This run uses the ASAP7 PDK with modified .lib files. The gates' delay, capacitance and power values were changed, so the results differ from those of the original ASAP7. The other PDK files (.lef, .gds, wire RC) are unchanged.

### src/rtl/lc3b_mem_arbiter.sv
// Two-port (ifetch + data) to single physical memory port arbiter for the lc3b core.
// Holds one captured request at a time; the response is routed back to the granted requester.
module lc3b_mem_arbiter #(
  parameter bit DATA_FIRST = 1'b1
) (
  input  logic        clk,
  input  logic        reset_n,
  input  logic        ifetch_read,
  input  logic [15:0] ifetch_address,
  output logic [15:0] ifetch_rdata,
  output logic        ifetch_resp,
  input  logic        mem_read,
  input  logic        mem_write,
  input  logic [15:0] mem_address,
  input  logic [15:0] mem_wdata,
  input  logic [1:0]  mem_byte_enable,
  output logic [15:0] mem_rdata,
  output logic        mem_resp,
  output logic        pmem_read,
  output logic        pmem_write,
  output logic [15:0] pmem_address,
  output logic [15:0] pmem_wdata,
  output logic [1:0]  pmem_byte_enable,
  input  logic [15:0] pmem_rdata,
  input  logic        pmem_resp,
  output logic [1:0]  dbg_state
);

  // Handshake: a requester holds its request until its resp pulse; pmem strobes are
  // held until pmem_resp, and resp is forwarded combinationally in that same cycle.
  typedef enum logic [1:0] {
    IDLE       = 2'd0,
    GRANT_IF   = 2'd1,
    GRANT_DATA = 2'd2
  } state_t;

  state_t      state_q, state_d;
  logic        grant_if, grant_data;
  logic        if_req, d_req;
  logic        alt_pending_q, alt_to_data_q;
  logic [15:0] cap_addr_q, cap_wdata_q;
  logic [1:0]  cap_be_q;
  logic        cap_write_q;

  assign if_req    = ifetch_read;
  assign d_req     = mem_read | mem_write;
  assign dbg_state = state_q;

  always_comb begin
    state_d    = state_q;
    grant_if   = 1'b0;
    grant_data = 1'b0;
    case (state_q)
      IDLE: begin
        if (if_req && d_req) begin
          // Under contention the port owed a turn wins; otherwise the static priority.
          if (alt_pending_q) begin
            grant_data = alt_to_data_q;
            grant_if   = ~alt_to_data_q;
          end else begin
            grant_data = DATA_FIRST;
            grant_if   = ~DATA_FIRST;
          end
        end else begin
          grant_if   = if_req;
          grant_data = d_req;
        end
        if (grant_if)   state_d = GRANT_IF;
        if (grant_data) state_d = GRANT_DATA;
      end
      GRANT_IF, GRANT_DATA: begin
        if (pmem_resp) state_d = IDLE;
      end
      default: state_d = IDLE;
    endcase
  end

  always_ff @(posedge clk or negedge reset_n) begin
    if (!reset_n) begin
      state_q       <= IDLE;
      alt_pending_q <= 1'b0;
      alt_to_data_q <= 1'b0;
      cap_addr_q    <= 16'h0000;
      cap_wdata_q   <= 16'h0000;
      cap_be_q      <= 2'b00;
      cap_write_q   <= 1'b0;
    end else begin
      state_q <= state_d;
      if (grant_if) begin
        cap_addr_q  <= ifetch_address;
        cap_wdata_q <= 16'h0000;
        cap_be_q    <= 2'b11;
        cap_write_q <= 1'b0;
      end
      if (grant_data) begin
        cap_addr_q  <= mem_address;
        cap_wdata_q <= mem_wdata;
        cap_be_q    <= mem_byte_enable;
        cap_write_q <= mem_write;
      end
      // A new contention re-arms the owed turn; granting the owed port settles it.
      if (grant_if && d_req) begin
        alt_pending_q <= 1'b1;
        alt_to_data_q <= 1'b1;
      end else if (grant_data && if_req) begin
        alt_pending_q <= 1'b1;
        alt_to_data_q <= 1'b0;
      end else if (alt_pending_q && (grant_if || grant_data) &&
                   (grant_data == alt_to_data_q)) begin
        alt_pending_q <= 1'b0;
      end
    end
  end

  assign pmem_read        = (state_q == GRANT_IF) || ((state_q == GRANT_DATA) && !cap_write_q);
  assign pmem_write       = (state_q == GRANT_DATA) && cap_write_q;
  assign pmem_address     = cap_addr_q;
  assign pmem_wdata       = cap_wdata_q;
  assign pmem_byte_enable = cap_be_q;

  assign ifetch_resp  = (state_q == GRANT_IF) && pmem_resp;
  assign ifetch_rdata = (state_q == GRANT_IF) ? pmem_rdata : 16'h0000;
  assign mem_resp     = (state_q == GRANT_DATA) && pmem_resp;
  assign mem_rdata    = (state_q == GRANT_DATA) ? pmem_rdata : 16'h0000;

endmodule

### config.mk
export PLATFORM = asap7
export DESIGN_NAME = lc3b_mem_arbiter
export DESIGN_NICKNAME = d
export VERILOG_FILES = /design/src/rtl/lc3b_mem_arbiter.sv
export SDC_FILE = /design/constraint.sdc
export NUM_CORES = 1
export LEC_CHECK = 0
export ABC_CLOCK_PERIOD_IN_PS = 270
export BUFFER_PORTS_ARGS = -buffer_cell BUFx4_ASAP7_75t_R
export CORE_MARGIN = 1
export CORE_UTILIZATION = 46
export CORNER = TC
export CTS_CLUSTER_DIAMETER = 8
export DETAILED_ROUTE_END_ITERATION = 6
export HOLD_SLACK_MARGIN = 12.0
export PLACE_DENSITY = 0.79
export REMOVE_ABC_BUFFERS = 1
export SLEW_MARGIN = 0
export SYNTH_ARGS = -nofsm -noshare
export SYNTH_HDL_FRONTEND = slang
export SYNTH_SLANG_ARGS = --single-unit
export TC_NLDM_LIB_FILES = /design/modified/asap7sc7p5t_AO_RVT_TT_nldm_211120.lib /design/modified/asap7sc7p5t_INVBUF_RVT_TT_nldm_220122.lib /design/modified/asap7sc7p5t_OA_RVT_TT_nldm_211120.lib /design/modified/asap7sc7p5t_SIMPLE_RVT_TT_nldm_211120.lib /design/modified/asap7sc7p5t_SEQ_RVT_TT_nldm_220123.lib
### constraint.sdc
# times in ps, capacitances in fF
create_clock -name clk -period 270 [get_ports clk]
set_input_delay 54 -clock clk [delete_from_list [all_inputs] [get_ports clk]]
set_output_delay 54 -clock clk [all_outputs]
set_load 2 [all_outputs]
### asap7_excerpts/config.mk
# Some lines of asap7/config.mk
# The design's config.mk overrides what is set with ?=.
export DONT_USE_CELLS          = *x1p*_ASAP7* *xp*_ASAP7*
export DONT_USE_CELLS          += SDF* ICG*
export PLACE_DENSITY ?= 0.60
export MIN_ROUTING_LAYER       ?= M2
export MIN_CLK_ROUTING_LAYER   ?= M4
export MAX_ROUTING_LAYER       ?= M7
### asap7_excerpts/tech.lef
# Some lines of asap7/lef/asap7_tech_1x_201209.lef
LAYER M1
  TYPE ROUTING ;
  DIRECTION VERTICAL ;
  PITCH 0.036 ;
  WIDTH 0.018 ;
END M1
LAYER M2
  TYPE ROUTING ;
  DIRECTION HORIZONTAL ;
  WIDTH 0.018 ;
  PITCH 0.045 0.036 ;
END M2
LAYER M3
  TYPE ROUTING ;
  DIRECTION VERTICAL ;
  PITCH 0.036 ;
  WIDTH 0.018 ;
END M3
LAYER M4
  TYPE ROUTING ;
  DIRECTION HORIZONTAL ;
  PITCH 0.048 ;
  WIDTH 0.024 ;
END M4
LAYER M5
  TYPE ROUTING ;
  DIRECTION VERTICAL ;
  PITCH 0.048 ;
  WIDTH 0.024 ;
END M5
LAYER M6
  TYPE ROUTING ;
  DIRECTION HORIZONTAL ;
  PITCH 0.064 ;
  WIDTH 0.032 ;
END M6
LAYER M7
  TYPE ROUTING ;
  DIRECTION VERTICAL ;
  PITCH 0.064 ;
  WIDTH 0.032 ;
  TYPE ROUTING ;
  DIRECTION VERTICAL ;
END M7
# Some lines of asap7/lef/asap7sc7p5t_28_R_1x_220121a.lef
SITE asap7sc7p5t
  CLASS CORE ;
  SIZE 0.054 BY 0.270 ;
END asap7sc7p5t
### asap7_excerpts/setRC.tcl
# Some lines of asap7/setRC.tcl
# kohm/um and fF/um, for estimates until the routed wires are extracted.
set_layer_rc -layer M2 -resistance 4.62311E-02 -capacitance 1.84542E-01
set_layer_rc -layer M3 -resistance 3.63251E-02 -capacitance 1.53955E-01
set_layer_rc -layer M4 -resistance 2.03083E-02 -capacitance 1.89434E-01
set_layer_rc -layer M5 -resistance 1.93005E-02 -capacitance 1.71593E-01
set_layer_rc -layer M6 -resistance 1.18619E-02 -capacitance 1.76146E-01
set_layer_rc -layer M7 -resistance 1.25311E-02 -capacitance 1.47030E-01
set_wire_rc -signal -resistance 3.23151E-02 -capacitance 1.73323E-01
set_wire_rc -clock -resistance 5.13971E-02 -capacitance 1.44549E-01
### asap7_excerpts/modified/cells.lib
/* modified .lib (not the original values) */
/* Excerpt of the modified library that the flow read. Cells: for some kinds of gate, the type with
   the most total area after synthesis (run 1). It also covers part of the worst setup path after
   synthesis (run 1). Some of that path's arcs have their delay table, with only the index points
   near the path's slews and loads. The other tables are samples, cut to their first index points.
   All files have the units and conditions of the first. Other cells, attributes and tables are
   omitted. */
/* /design/modified/asap7sc7p5t_AO_RVT_TT_nldm_211120.lib (modified) */
library (asap7sc7p5t_AO_RVT_TT_nldm_211120) {
  delay_model : table_lookup;
  capacitive_load_unit (1,ff);
  leakage_power_unit : "1pW";
  time_unit : "1ps";
  voltage_unit : "1V";
  input_threshold_pct_fall : 50;
  input_threshold_pct_rise : 50;
  nom_voltage : 0.7;
  output_threshold_pct_fall : 50;
  output_threshold_pct_rise : 50;
  slew_lower_threshold_pct_fall : 10;
  slew_lower_threshold_pct_rise : 10;
  slew_upper_threshold_pct_fall : 90;
  slew_upper_threshold_pct_rise : 90;
  lu_table_template (delay_template_7x7_x1) {
    variable_1 : input_net_transition;
    variable_2 : total_output_net_capacitance;
  }
  power_lut_template (power_template_7x7_x1) {
    variable_1 : input_transition_time;
    variable_2 : total_output_net_capacitance;
  }
  cell (AO21x1_ASAP7_75t_R) {
    area : 0.08748;
    leakage_power () {
      value : 191.706;
    }
    pin (Y) {
      direction : output;
      function : "(A1 * A2) + (B)";
      timing () {
        related_pin : "A2";
        timing_sense : positive_unate;
        timing_type : combinational;
        cell_fall (delay_template_7x7_x1) {
          index_1 ("10, 20");
          index_2 ("0.72, 1.44, 2.88");
          values ( \
            "19.7113, 22.6408, 27.613", \
            "22.6384, 25.5599, 30.6209" \
          );
        }
      }
      internal_power () {
        related_pin : "B";
        when : "(!A1 * !A2)";
        rise_power (power_template_7x7_x1) {
          index_1 ("5, 10, 20");
          index_2 ("0.72, 1.44, 2.88");
          values ( \
            "0.0929862, 0.0967159, 0.0997694", \
            "0.089159, 0.092678, 0.0958438", \
            "0.0854091, 0.0883749, 0.0923698" \
          );
        }
      }
    }
    pin (A1) {
      direction : input;
      capacitance : 0.700592;
    }
    pin (A2) {
      direction : input;
      capacitance : 0.718225;
    }
    pin (B) {
      direction : input;
      capacitance : 0.719129;
    }
  }
}
/* /design/modified/asap7sc7p5t_INVBUF_RVT_TT_nldm_220122.lib (modified) */
library (asap7sc7p5t_INVBUF_RVT_TT_nldm_211120) {
  lu_table_template (delay_template_7x7_x1) {
    variable_1 : input_net_transition;
    variable_2 : total_output_net_capacitance;
  }
  cell (BUFx2_ASAP7_75t_R) {
    area : 0.0729;
    leakage_power () {
      value : 177.354;
    }
    pin (Y) {
      direction : output;
      function : "A";
    }
    pin (A) {
      direction : input;
      capacitance : 0.625106;
    }
  }
  cell (BUFx6f_ASAP7_75t_R) {
    area : 0.1458;
    pin (Y) {
      direction : output;
      function : "A";
      timing () {
        related_pin : "A";
        timing_sense : positive_unate;
        timing_type : combinational;
        cell_fall (delay_template_7x7_x1) {
          index_1 ("10, 20, 40");
          index_2 ("5.76, 11.52, 23.04");
          values ( \
            "24.7209, 29.3925, 37.7271", \
            "29.1138, 33.7859, 42.1007", \
            "36.7069, 41.5412, 49.9243" \
          );
        }
      }
    }
    pin (A) {
      direction : input;
      capacitance : 1.40736;
    }
  }
  cell (INVx1_ASAP7_75t_R) {
    area : 0.04374;
    leakage_power () {
      value : 43.9966;
    }
    pin (Y) {
      direction : output;
      function : "!A";
      timing () {
        related_pin : "A";
        timing_sense : negative_unate;
        timing_type : combinational;
        cell_rise (delay_template_7x7_x1) {
          index_1 ("5, 10");
          index_2 ("0.72, 1.44");
          values ( \
            "5.66386, 8.06982", \
            "7.13348, 9.52504" \
          );
        }
      }
    }
    pin (A) {
      direction : input;
      capacitance : 0.731515;
    }
  }
}
/* /design/modified/asap7sc7p5t_OA_RVT_TT_nldm_211120.lib (modified) */
library (asap7sc7p5t_OA_RVT_TT_nldm_211120) {
  lu_table_template (delay_template_7x7_x1) {
    variable_1 : input_net_transition;
    variable_2 : total_output_net_capacitance;
  }
  cell (OA211x2_ASAP7_75t_R) {
    area : 0.11664;
    leakage_power () {
      value : 134.679;
    }
    pin (Y) {
      direction : output;
      function : "(A1 * B * C) + (A2 * B * C)";
    }
    pin (A1) {
      direction : input;
      capacitance : 0.468568;
    }
    pin (A2) {
      direction : input;
      capacitance : 0.496232;
    }
    pin (B) {
      direction : input;
      capacitance : 0.37806;
    }
    pin (C) {
      direction : input;
      capacitance : 0.388276;
    }
  }
  cell (OA21x2_ASAP7_75t_R) {
    area : 0.10206;
    pin (Y) {
      direction : output;
      function : "(A1 * B) + (A2 * B)";
      timing () {
        related_pin : "A2";
        timing_sense : positive_unate;
        timing_type : combinational;
        cell_fall (delay_template_7x7_x1) {
          index_1 ("5, 10");
          index_2 ("1.44, 2.88, 5.76");
          values ( \
            "18.7622, 21.4903, 26.025", \
            "19.8391, 22.5761, 27.0995" \
          );
        }
      }
    }
    pin (A1) {
      direction : input;
      capacitance : 0.532497;
    }
    pin (A2) {
      direction : input;
      capacitance : 0.561495;
    }
    pin (B) {
      direction : input;
      capacitance : 0.549748;
    }
  }
}
/* /design/modified/asap7sc7p5t_SIMPLE_RVT_TT_nldm_211120.lib (modified) */
library (asap7sc7p5t_SIMPLE_RVT_TT_nldm_211120) {
  lu_table_template (delay_template_7x7_x1) {
    variable_1 : input_net_transition;
    variable_2 : total_output_net_capacitance;
  }
  power_lut_template (power_template_7x7_x1) {
    variable_1 : input_transition_time;
    variable_2 : total_output_net_capacitance;
  }
  cell (AND3x1_ASAP7_75t_R) {
    area : 0.08748;
    leakage_power () {
      value : 101.768;
    }
    pin (Y) {
      direction : output;
      function : "(A * B * C)";
      timing () {
        related_pin : "A";
        timing_sense : positive_unate;
        timing_type : combinational;
        cell_rise (delay_template_7x7_x1) {
          index_1 ("5, 10");
          index_2 ("0.72, 1.44, 2.88");
          values ( \
            "22.7793, 26.713, 33.4404", \
            "24.127, 28.1098, 34.7599" \
          );
        }
      }
      internal_power () {
        related_pin : "C";
        rise_power (power_template_7x7_x1) {
          index_1 ("5, 10");
          index_2 ("0.72, 1.44, 2.88");
          values ( \
            "0.154801, 0.161554, 0.168812", \
            "0.149711, 0.156154, 0.163455" \
          );
        }
      }
    }
    pin (A) {
      direction : input;
      capacitance : 0.613345;
    }
    pin (B) {
      direction : input;
      capacitance : 0.575136;
    }
    pin (C) {
      direction : input;
      capacitance : 0.574382;
    }
  }
  cell (NAND2x2_ASAP7_75t_R) {
    area : 0.1458;
    leakage_power () {
      value : 326.623;
    }
    pin (Y) {
      direction : output;
      function : "(!A) + (!B)";
      timing () {
        related_pin : "A";
        timing_sense : negative_unate;
        timing_type : combinational;
        cell_rise (delay_template_7x7_x1) {
          index_1 ("40, 80");
          index_2 ("1.44, 2.88");
          values ( \
            "27.7594, 33.1213", \
            "37.8629, 45.4325" \
          );
        }
      }
    }
    pin (A) {
      direction : input;
      capacitance : 1.94127;
    }
    pin (B) {
      direction : input;
      capacitance : 2.05992;
    }
  }
  cell (NOR2x1_ASAP7_75t_R) {
    area : 0.08748;
    leakage_power () {
      value : 72.2153;
    }
    pin (Y) {
      direction : output;
      function : "(!A * !B)";
      timing () {
        related_pin : "A";
        timing_sense : negative_unate;
        timing_type : combinational;
        cell_rise (delay_template_7x7_x1) {
          index_1 ("5, 10");
          index_2 ("0.72, 1.44, 2.88");
          values ( \
            "10.4457, 13.6034, 19.8241", \
            "12.138, 15.3206, 21.5736" \
          );
        }
      }
    }
    pin (A) {
      direction : input;
      capacitance : 1.07146;
    }
    pin (B) {
      direction : input;
      capacitance : 1.08838;
    }
  }
  cell (OR3x1_ASAP7_75t_R) {
    area : 0.08748;
    leakage_power () {
      value : 130.398;
    }
    pin (Y) {
      direction : output;
      function : "(A) + (B) + (C)";
      timing () {
        related_pin : "A";
        timing_sense : positive_unate;
        timing_type : combinational;
        cell_rise (delay_template_7x7_x1) {
          index_1 ("5, 10, 20");
          index_2 ("0.72, 1.44, 2.88");
          values ( \
            "11.309, 13.9102, 18.8536", \
            "12.7333, 15.3297, 20.2808", \
            "15.1771, 17.7797, 22.7363" \
          );
        }
      }
    }
    pin (A) {
      direction : input;
      capacitance : 0.703896;
    }
    pin (B) {
      direction : input;
      capacitance : 0.658144;
    }
    pin (C) {
      direction : input;
      capacitance : 0.658484;
    }
  }
  cell (TIEHIx1_ASAP7_75t_R) {
    area : 0.04374;
    leakage_power () {
      value : 0.990821;
    }
    pin (H) {
      direction : output;
      function : "1";
    }
  }
}
/* /design/modified/asap7sc7p5t_SEQ_RVT_TT_nldm_220123.lib (modified) */
library (asap7sc7p5t_SEQ_RVT_TT_nldm_220123) {
  lu_table_template (delay_template_7x7) {
    variable_1 : input_net_transition;
    variable_2 : total_output_net_capacitance;
  }
  power_lut_template (passive_power_template_7x1) {
    variable_1 : input_transition_time;
  }
  cell (DFFASRHQNx1_ASAP7_75t_R) {
    area : 0.37908;
    leakage_power () {
      value : 297.212;
    }
    pin (QN) {
      direction : output;
      function : "IQN";
      timing () {
        related_pin : "CLK";
        timing_sense : non_unate;
        timing_type : rising_edge;
        cell_fall (delay_template_7x7) {
          index_1 ("5, 10");
          index_2 ("2.88, 5.76");
          values ( \
            "48.3956, 58.0646", \
            "49.6407, 59.3096" \
          );
        }
      }
    }
    pin (CLK) {
      direction : input;
      capacitance : 0.638801;
      internal_power () {
        when : "(!D * !RESETN * !SETN * !QN)";
        rise_power (passive_power_template_7x1) {
          index_1 ("5, 10");
          values ( \
            "0.253663, 0.250903" \
          );
        }
      }
    }
    pin (D) {
      direction : input;
      capacitance : 0.775117;
    }
    pin (RESETN) {
      direction : input;
      capacitance : 1.02091;
    }
    pin (SETN) {
      direction : input;
      capacitance : 1.48964;
    }
    ff (IQN,IQNN) {
      clear : "!SETN";
      clocked_on : "CLK";
      next_state : "!D";
      preset : "!RESETN";
    }
  }
}
(results with the modified .lib)
# Use of the excerpt's cells after synthesis (run 1)
[synth_cell_usage]
columns = ["lib_cell", "count", "area_um2"]
rows = [
  ["DFFASRHQNx1", 39, 14.784],
  ["AO21x1", 40, 3.499],
  ["AND3x1", 37, 3.237],
  ["OA211x2", 18, 2.100],
  ["OA21x2", 20, 2.041],
  ["INVx1", 39, 1.706],
  ["BUFx2", 14, 1.021],
  ["BUFx6f", 5, 0.729],
  ["NAND2x2", 2, 0.292],
  ["NOR2x1", 2, 0.175],
  ["OR3x1", 1, 0.087],
  ["TIEHIx1", 1, 0.044],
  ["types not in the excerpt (6)", 26, 3.280],
  ["all cells", 244, 32.995],
]

# Cell delays on the worst setup path before layout (run 1)
# OpenSTA, ideal clock, no wires.
[synth_path_start]
kind = "register -> register"
launch_clock_arrival_ps = 0.0
[synth_path_arcs]
columns = ["lib_cell", "pins", "edges", "in_slew_ps", "fanout", "load_cap_fF", "arc_delay_ps", "t_out_ps"]
rows = [
  ["DFFASRHQNx1", "CLK->QN", "rise->fall", 0.0, 5, 5.73, 56.7, 56.7],
  ["NAND2x2", "A->Y", "fall->rise", 40.5, 2, 2.03, 30.1, 86.8],
  ["BUFx6f", "A->Y", "rise->rise", 30.6, 10, 5.44, 30.4, 117.2],
  ["OAI21x1", "A2->Y", "rise->fall", 16.0, 9, 7.15, 22.9, 140.2],
  ["BUFx6f", "A->Y", "fall->fall", 38.6, 10, 6.86, 37.1, 177.3],
  ["AO21x1", "A2->Y", "fall->fall", 16.7, 1, 0.56, 21.0, 198.3],
  ["OA21x2", "A2->Y", "fall->fall", 8.6, 1, 0.77, 18.3, 216.6],
]
[synth_capture]
arrival_ps = 216.6
required_ps = 264.2
slack_ps = 47.7

(results with the modified .lib)
==> qor.yml, run 1 <==
sta:
  fin_crit_sh_pct: 115
  worst_slew_pin_slew_ps: 158
  final-setup-viol-count: 42
  setup_tns_ps: -1223
  hold_viol_final: 0
  clock_skew_ps: 7.89
  holdWs_ps: 18.9
  period_needed_ps: 311
  fmaxAchievable_mhz: 3210
  fin_ws_ps: -41.0
  slew_headroom_pct: 50.7
  slew_violations: 0
  rsz0062_at_grt: "true"
global_routing:
  grt_max_degree: 40
  first_global_vias: 3205
  grt_usage_pct: 10.6
  grt_pass1_wl_um: 1480
  grt_overflow: 0
drt:
  wl_m2_um: 315
  m3_length_um: 427
  viasPerCell: 6.33
  drt_wl_total_um: 976
  firstDrtPassIters: 4
  wl_per_cell_um: 1.90
  drt_iter0_markers: 65
  vias: 3252
  m4_wirelength_um: 159
  ant_nets: 0
  remaining_drc_errors: 0
synth:
  synth_comb_area_leader: "compound AO/OA/AOI/OAI gates"
  synth_top_area_share_pct: 44.8
  synth.most_common_cell: "AO21x1"
  synth_top_cell_by_area: "DFFASRHQNx1"
  synth_compound_area_share_pct: 31.5
  avgSynthCellArea_um2: 0.135
  async_flop_share_pct: 100
  yosys_warnings: 1
  synthTopCellsByCount: "40 x AO21x1, 39 x DFFASRHQNx1, 39 x INVx1"
  yosysSeqAreaShare_pct: 44.8
  syn-cell-area_um2: 33.0
  synth_simple_gate_area_share_pct: 12.3
  ys.flop_type: "DFFASRHQNx1"
  synth_adder_area_share_pct: 0
  synth.distinct_cells: 18
  synthCells: 244
  synth-seq-cells: 39
  netlist_top_cells_area: "DFFASRHQNx1 45%, AO21x1 11%, AND3x1 9.8%"
  synth_xor_area_share_pct: 0
critical_path:
  worst_setup_path_end_kind: "primary output"
  critPathTopFamily: "buffers and inverters"
  cp_max_fo: 5
  worstSetupPathType: "reg2out"
  max_stage_delay_ps: 68
  arrival_ps: 257
  critPathLaunchType: "flop"
  slowest_stage: "DFFASRHQNx1"
  crit_chain: "INVx2 -> BUFx3 -> AND3x1 -> BUFx4f"
  cp.buffers_inverters: 3
  required_ps: 216
floorplanning:
  die_y_um: 10.5
  std_cell_rows: 31
  fp.coreArea_um2: 70.5
  io_pins: 144
  die_w_um: 10.5
  die_area_um2: 110
  start_util_pct: 46.8
clock_tree:
  numCtsBuffers: 5
  clock-sinks: 39
  clock_latency_ps: 75
  clockBufferDepth: 2
  cts_tree: "done"
  root_buffer: "BUFx2"
  clkTransAtPathRegs_ps: 57
  h-tree-depth: 2
place:
  io_buffers: 143
  placed_area_um2: 50.2
  gp_congestion: 0.601
  hpwlAfterDp_um: 712
finish:
  area_growth_pct: 66.1
  final_area_um2: 54.8
  drive_gt1_share_pct: 55.1
  antenna_cells: 0
  nFillCells: 362
  utilization_pct: 77.8
  final_nets: 523
power:
  ir_drop_v: 0.00780
  p_leak_nw: 58.8
  power.total_mw: 1.44
  power_density_mw_per_mm2: 26300
flow_run:
  maxCapViolations: 0
outcome:
  run_status: "complete, but fails checks"
  violations: "negative setup slack"
hold_path:
  hp-class: "in2reg"
## metrics by stage
step	worst slack, ps	std cells
2_1_floorplan	-28.5	260
3_5_place_dp	21.9	476
6_report	-41.0	514
5_1_grt	-50.2	514
4_1_cts	-36.4	508
3_3_place_gp	24.4	476
## per-layer routing
layer	part of all wire, %	up-vias	global-route usage, %
M2	32	1671	21.1
M7	0	-	0
M4	16	73	6.98
M5	7.5	2	5.32
M1	-	1216	-
M6	0	0	0
M3	44	290	19.3
## area by class of cell
class	instances	area (um2)	area share, %
well taps	62	1.81	3.30
flip-flops and latches	39	14.8	27.0
inverters	39	1.74	3.16
multi-input cells	144	14.6	26.7
tie cells	39	1.71	3.11
repair buffers	183	19.1	34.8
clock buffers	8	1.11	2.02
## cells by family after synthesis
| logic type | after synthesis |
|---|---|
| buffers and inverters | 61 |
| other | 1 |
| AND/OR/NAND/NOR | 45 |
| AO/OA/AOI/OAI | 98 |
| flip-flops | 39 |
## power breakdown
part           switching (mW)  internal (mW)  total (mW)
clock                  0.0738         0.0806       0.154
sequential             0.0449          0.275       0.319
combinational           0.438          0.527       0.965
## sequential cells by signal, summed over array words and instances, names as in the netlist
| name | flops |
|---|---|
| pmem_address | 16 |
| pmem_wdata | 16 |
| dbg_state | 2 |
| pmem_byte_enable | 2 |
| alt_pending_q | 1 |
| alt_to_data_q | 1 |
| cap_write_q | 1 |
## layout by cell type, fill, tap and decap left out, drive strengths merged
cell type | netlist | routed
OAI21 | 2 | 3
NAND2 | 2 | 2
AND3 | 37 | 37
AND2 | 3 | 3
BUF | 22 | 191
OA211 | 18 | 18
NOR2 | 2 | 2
DFFASRHQN | 39 | 39
AOI21 | 2 | 2
TIEHI | 1 | 39
OR3 | 1 | 1
INV | 39 | 39
AO21 | 40 | 40
OA21 | 20 | 20
AO22 | 16 | 16
## what timing repair did
| action | CTS | global route |
|---|---|---|
| setup buffers | 1 | 2 |
| pin swaps | 24 | 4 |
| resized for setup | 50 | 9 |
| setup endpoints to repair | 38 | 70 |
| cloned | 5 | 2 |
| hold buffers | 18 | 2 |
| endpoints found under the hold margin | 18 | 2 |
## worst register-to-register path: stages (launching register included)
cell         delay, ps
DFFASRHQNx1         65
BUFx3               46
AND2x2              41
NAND2x2             28
BUFx4f              42
AO22x2              39
## worst paths after layout
kind | from | to | slack, ps | cells past startpoint
hold / removal | ifetch_read | alt_pending_q$_DFFE_PN0P_ | 19 | 2
max in group asynchronous | reset_n | pmem_wdata[6]$_DFFE_PN0P_ | 193 | 2
min in group asynchronous | reset_n | pmem_address[7]$_DFFE_PN0P_ | 34 | 2
hold reg to reg | pmem_wdata[7]$_DFFE_PN0P_ | pmem_wdata[7]$_DFFE_PN0P_ | 55 | 2
setup reg to reg | dbg_state[0]$_DFFE_PN0P_ | pmem_wdata[3]$_DFFE_PN0P_ | -4 | 5
setup / recovery | dbg_state[1]$_DFFE_PN0P_ | mem_rdata[1] | -41 | 4
Power figures use the tool's default switching activity.
==> inputs of run 2 (changes only) <==
--- a/config.mk
+++ b/config.mk
@@ -12,10 +12,11 @@
 export CORNER = TC
 export CTS_CLUSTER_DIAMETER = 8
 export DETAILED_ROUTE_END_ITERATION = 6
+export GPL_TIMING_DRIVEN = 0
 export HOLD_SLACK_MARGIN = 12.0
-export PLACE_DENSITY = 0.79
+export PLACE_DENSITY = 0.83
 export REMOVE_ABC_BUFFERS = 1
-export SLEW_MARGIN = 0
+export SLEW_MARGIN = 25
 export SYNTH_ARGS = -nofsm -noshare
 export SYNTH_HDL_FRONTEND = slang
 export SYNTH_SLANG_ARGS = --single-unit
(results with the modified .lib)
==> qor.yml, run 2 (synthesized netlist as in run 1, its figures left out) <==
clock_tree:
  clkTransAtPathRegs_ps: 61  # was 57 ps
  h-tree-depth: 2  # unchanged
  clockBufferDepth: 2  # unchanged
  numCtsBuffers: 5  # unchanged
  cts_tree: "done"  # unchanged
  root_buffer: "BUFx2"  # unchanged
  clock_latency_ps: 78  # was 75 ps
  clock-sinks: 39  # unchanged
floorplanning:
  die_w_um: 10.5  # unchanged
  fp.coreArea_um2: 70.5  # unchanged
  std_cell_rows: 31  # unchanged
  io_pins: 144  # unchanged
  die_y_um: 10.5  # unchanged
  start_util_pct: 46.8  # unchanged
  die_area_um2: 110  # unchanged
critical_path:
  arrival_ps: 262  # was 257 ps
  slowest_stage: "DFFASRHQNx1"  # unchanged
  max_stage_delay_ps: 74  # was 68 ps
  cp_max_fo: 5  # unchanged
  required_ps: 216  # about the same
  worst_setup_path_end_kind: "primary output"  # unchanged
  reg2reg_depth: 7  # was 5
  critPathTopFamily: "flip-flops"  # was buffers and inverters
  crit_chain: "BUFx6f -> AND2x4 -> AO21x1 -> BUFx6f"  # was INVx2 -> BUFx3 -> AND3x1 -> BUFx4f
  cp.depth: 4  # unchanged
  cp.buffers_inverters: 2  # was 3
  crit_top_cell: "BUFx6f"
  critPathLaunchType: "flop"  # unchanged
  worstSetupPathType: "reg2out"  # unchanged
drt:
  viasPerCell: 6.33  # about the same
  drt_iter0_markers: 94  # was 65
  wl_per_cell_um: 1.88  # was 1.90 um
  firstDrtPassIters: 4  # unchanged
  ant_nets: 0  # unchanged
  vias: 3210  # was 3252
  drt_wl_total_um: 955  # was 976 um
  remaining_drc_errors: 0  # unchanged
finish:
  drive_gt1_share_pct: 54.4  # was 55.1%
  final_nets: 516  # was 523
  antenna_cells: 0  # unchanged
  area_growth_pct: 62.7  # was 66.1%
  final_common_cell: "BUFx4"  # unchanged
  most-common-layout-cells: "110 x BUFx4, 40 x AO21x1, 39 x DFFASRHQNx1, 39 x TIEHIx1"  # was 106 x BUFx4, 40 x AO21x1, 39 x DFFASRHQNx1, 39 x TIEHIx1
  final_area_um2: 53.7  # was 54.8 um2
  nFillCells: 380  # was 362
sta:
  clock_skew_ps: 8.83  # was 7.89 ps
  slew_headroom_pct: 49.3  # was 50.7%
  fmaxAchievable_mhz: 3160  # was 3210 MHz
  rsz0062_at_grt: "true"  # unchanged
  period_needed_ps: 316  # was 311 ps
  final-setup-viol-count: 65  # was 42
  worst_slew_pin_slew_ps: 162  # was 158 ps
  slew_violations: 0  # unchanged
  hold_viol_final: 0  # unchanged
  fin_ws_ps: -46.3  # was -41.0 ps
  fin_crit_sh_pct: 117  # was 115%
place:
  hpwlAfterDp_um: 666  # was 712 um
  gp_congestion: 0.583  # was 0.601
  io_buffers: 143  # unchanged
  placed_area_um2: 49.0  # was 50.2 um2
global_routing:
  grt_pass1_wl_um: 1490  # was 1480 um
  gr-usage-m3_pct: 20.1  # was 19.3%
  grt_usage_pct: 10.6  # about the same
  grt_use_m4_pct: 5.91  # was 6.98%
  grt_overflow: 0  # unchanged
  grt_max_degree: 40  # unchanged
  grt.busiest_layer: "M2"  # unchanged
  first_global_vias: 3127  # was 3205
  grt_use_m2_pct: 22.1  # was 21.1%
flow_run:
  maxCapViolations: 0  # unchanged
power:
  p_leak_nw: 55.8  # was 58.8 nW
  power.total_mw: 1.37  # was 1.44 mW
  power_density_mw_per_mm2: 25600  # was 26300 mW/mm2
  ir_drop_v: 0.00637  # was 0.00780 V
outcome:
  run_status: "complete, but fails checks"  # unchanged
  violations: "negative setup slack"  # unchanged
hold_path:
  hp-class: "in2async"  # was in2reg
## run 2: changes by cell type in the layout (fill, tap and decap cells not counted), sizes merged
cell / before / now
OA211: 18 / 19
OA21: 20 / 21
BUF: 191 / 178
NAND2: 2 / 3
INV: 39 / 42
## run 2: routing by layer
layer  wire, um  vias to the layer above
M1            -                     1208
M2          322                     1652
M3          428                      283
M4          146                       67
M5           58                        0
M6            0                        0
M7            0                        -
## run 2: path summary, 6_finish.rpt
path                                                 start                           end  slack, ps
min in group clk                               ifetch_read     alt_pending_q$_DFFE_PN0P_         19
worst max-delay path              dbg_state[1]$_DFFE_PN0P_                     pmem_read        -46
worst min-delay path                               reset_n   pmem_address[5]$_DFFE_PN0P_         16
max in group asynchronous                          reset_n     pmem_wdata[6]$_DFFE_PN0P_        219
worst max register to register    dbg_state[0]$_DFFE_PN0P_  pmem_address[15]$_DFFE_PN0P_        -23
worst min register to register  pmem_wdata[14]$_DFFE_PN0P_    pmem_wdata[14]$_DFFE_PN0P_         55
## run 2: area by class of cell
| type | instances | area, um2 | area share [%] |
|---|---|---|---|
| repair buffers | 173 | 17.9 | 33.4 |
| well taps | 62 | 1.81 | 3.37 |
| clock inverters | 3 | 0.277 | 0.516 |
| clock buffers | 5 | 0.365 | 0.679 |
| flip-flops and latches | 39 | 14.8 | 27.5 |
| multi-input cells | 147 | 15.0 | 28.0 |
| inverters | 39 | 1.78 | 3.31 |
| tie cells | 39 | 1.71 | 3.18 |
## run 2: repair_timing
item	CTS	global route
endpoints found under the hold margin	20	0
pin swaps	9	2
endpoints found under the setup margin	71	69
resized for setup	32	20
gates cloned	5	0
setup buffers	8	2
hold buffers	19	0
## run 2: stage by stage
stage / util [%] / hold WS (ps) / setup slack (ps) / setup TNS (ps) / std cells
6_report: 76.2 / 15.9 / -46.3 / -1645 / 507
5_1_grt: 76.2 / 14.1 / -55.2 / -2243 / 507
4_1_cts: 75.3 / 17.3 / -44.3 / -1343 / 505
3_5_place_dp: 69.6 / 57.0 / -94.0 / -3749 / 465
3_3_place_gp: 69.6 / 57.1 / -93.8 / -3689 / 465
2_1_floorplan: - / 38.8 / -28.5 / -680 / 260
## run 2: power by group
part / internal [mW] / switching, mW / total [mW]
sequential: 0.275 / 0.0566 / 0.331
combinational: 0.509 / 0.429 / 0.938
clock: 0.0286 / 0.0774 / 0.106
total: 0.812 / 0.562 / 1.37
==> inputs of run 3 (changes only) <==
--- a/config.mk
+++ b/config.mk
@@ -7,8 +7,10 @@
 export LEC_CHECK = 0
 export ABC_CLOCK_PERIOD_IN_PS = 270
 export BUFFER_PORTS_ARGS = -buffer_cell BUFx4_ASAP7_75t_R
+export CELL_PAD_IN_SITES_DETAIL_PLACEMENT = 1
+export CELL_PAD_IN_SITES_GLOBAL_PLACEMENT = 1
 export CORE_MARGIN = 1
-export CORE_UTILIZATION = 46
+export CORE_UTILIZATION = 34
 export CORNER = TC
 export CTS_CLUSTER_DIAMETER = 8
 export DETAILED_ROUTE_END_ITERATION = 6
(results with the modified .lib)
==> qor.yml, run 3 (synthesized netlist as in run 1, its figures left out) <==
clock_tree:
  clock-sinks: 39  # unchanged
  numCtsBuffers: 5  # unchanged
  cts_tree: "done"  # unchanged
  h-tree-depth: 2  # unchanged
  root_buffer: "BUFx2"  # unchanged
  clock_latency_ps: 73  # was 78 ps
  clockBufferDepth: 2  # unchanged
  clkTransAtPathRegs_ps: 55  # was 61 ps
drt:
  drt_wl_total_um: 1120  # was 955 um
  m3_length_um: 536  # was 428 um
  vias: 3266  # was 3210
  viasPerCell: 6.23  # was 6.33
  maxUsedRoutingLayer: "M5"  # unchanged
  drt_iter0_markers: 112  # was 94
  wl_m2_um: 353  # was 322 um
  remaining_drc_errors: 0  # unchanged
  m4_wirelength_um: 156  # was 146 um
  ant_nets: 0  # unchanged
  wl_per_cell_um: 2.15  # was 1.88 um
  firstDrtPassIters: 4  # unchanged
critical_path:
  worst_setup_path_end_kind: "primary output"  # unchanged
  critPathLaunchType: "flop"  # unchanged
  cp_max_fo: 7  # was 5
  arrival_ps: 263  # was 262 ps
  required_ps: 216  # about the same
  worstSetupPathType: "reg2out"  # unchanged
finish:
  final_nets: 523  # was 516
  final_common_cell: "BUFx4"  # unchanged
  area_growth_pct: 65.4  # was 62.7%
  most-common-layout-cells: "111 x BUFx4, 40 x AO21x1, 39 x DFFASRHQNx1, 39 x TIEHIx1"  # was 110 x BUFx4, 40 x AO21x1, 39 x DFFASRHQNx1, 39 x TIEHIx1
  antenna_cells: 0  # unchanged
  final_area_um2: 54.6  # was 53.7 um2
  nFillCells: 740  # was 380
  utilization_pct: 57.4  # was 76.2%
  drive_gt1_share_pct: 55.1  # was 54.4%
place:
  placed_area_um2: 49.3  # was 49.0 um2
  gp_congestion: 0.579  # was 0.583
  pre_cts_ws_ps: -100  # was -94.0 ps
  hpwlAfterDp_um: 761  # was 666 um
  io_buffers: 143  # unchanged
sta:
  hold_viol_final: 0  # unchanged
  rsz0062_at_grt: "true"  # unchanged
  clock_skew_ps: 8.11  # was 8.83 ps
  worst_slew_pin_slew_ps: 173  # was 162 ps
  fin_ws_ps: -46.5  # was -46.3 ps
  final-setup-viol-count: 71  # was 65
  fmaxAchievable_mhz: 3160  # about the same
  period_needed_ps: 316  # about the same
  slew_violations: 0  # unchanged
  fin_crit_sh_pct: 117  # about the same
  slew_headroom_pct: 46.1  # was 49.3%
global_routing:
  grt_max_degree: 40  # unchanged
  grt_pass1_wl_um: 1690  # was 1490 um
  grt_usage_pct: 9.69  # was 10.6%
  grt_overflow: 0  # unchanged
  first_global_vias: 3365  # was 3127
floorplanning:
  start_util_pct: 34.7  # was 46.8%
  die_area_um2: 140  # was 110 um2
  fp.coreArea_um2: 95.0  # was 70.5 um2
  die_w_um: 11.9  # was 10.5 um
  die_y_um: 11.9  # was 10.5 um
  std_cell_rows: 36  # was 31
  io_pins: 144  # unchanged
outcome:
  violations: "negative setup slack"  # unchanged
  run_status: "complete, but fails checks"  # unchanged
power:
  p_leak_nw: 57.4  # was 55.8 nW
  ir_drop_v: 0.00701  # was 0.00637 V
  power_density_mw_per_mm2: 25800  # was 25600 mW/mm2
hold_path:
  hp-class: "in2async"  # unchanged
flow_run:
  maxCapViolations: 0  # unchanged
run 3: cell types whose count changed in the layout (fill, tap and decap cells not counted), sizes merged:
cell,before,now
BUF,178,185
INV,42,44
OA21,21,20
OA211,19,18
run 3: timing repair:
action,4_1_cts,5_1_grt
gates cloned,7,1
setup buffers,10,6
hold buffers,18,0
gates resized for setup,39,28
hold endpoints to repair,18,0
setup endpoints to repair,71,71
pin swaps,5,14
run 3: worst max-delay path: stages (launching register included):
cell	delay, ps
DFFASRHQNx1	76
BUFx6f	41
AND2x4	22
AO21x1	24
BUFx6f	24
run 3: final timing paths:
path                                                 from                           to  slack [ps]  depth (start not counted)
worst max-delay path             dbg_state[1]$_DFFE_PN0P_                    pmem_read         -46                          4
max in group asynchronous                         reset_n    pmem_wdata[1]$_DFFE_PN0P_         205                          1
worst max register to register   dbg_state[0]$_DFFE_PN0P_    pmem_wdata[0]$_DFFE_PN0P_         -38                          5
worst min register to register  pmem_wdata[4]$_DFFE_PN0P_    pmem_wdata[4]$_DFFE_PN0P_          55                          2
min in group clk                                pmem_resp     dbg_state[1]$_DFFE_PN0P_          19                          3
worst min-delay path                              reset_n  pmem_address[2]$_DFFE_PN0P_          18                          1
run 3: per-layer routing:
metal	vias to the layer above	track usage (%)
M1	1217	-
M2	1722	17.5
M3	244	19.7
M4	83	6.19
M5	0	4.34
M6	0	0
M7	-	0
run 3: through the flow:
step | hold slack [ps] | cells | total power, mW | setup TNS [ps]
floorplan | 38.8 | 260 | 0.856 | -680
global placement | 57.1 | 475 | 1.17 | -3906
detailed placement | 57.3 | 475 | 1.18 | -3941
CTS | 15.4 | 518 | 1.37 | -1540
global route | 13.2 | 524 | 1.46 | -2740
finish | 18.1 | 524 | 1.41 | -2223
run 3: final cells by class:
class / count / area (um2) / area share, %
Sequential cell: 39 / 14.8 / 27.1
Clock buffer: 7 / 0.569 / 1.04
Multi-Input combinational cell: 145 / 14.8 / 27.1
Tap cell: 72 / 2.10 / 3.85
Timing Repair inverter: 4 / 0.292 / 0.534
Tie cell: 39 / 1.71 / 3.13
Timing Repair Buffer: 178 / 18.5 / 33.9
Clock inverter: 1 / 0.0729 / 0.134
Inverter: 39 / 1.79 / 3.29
run 3: where the power goes:
part / total (mW) / switching, mW / internal [mW]
Sequential: 0.333 / 0.0579 / 0.275
Clock: 0.105 / 0.0687 / 0.0360
Combinational: 0.973 / 0.447 / 0.525
Total: 1.41 / 0.574 / 0.836
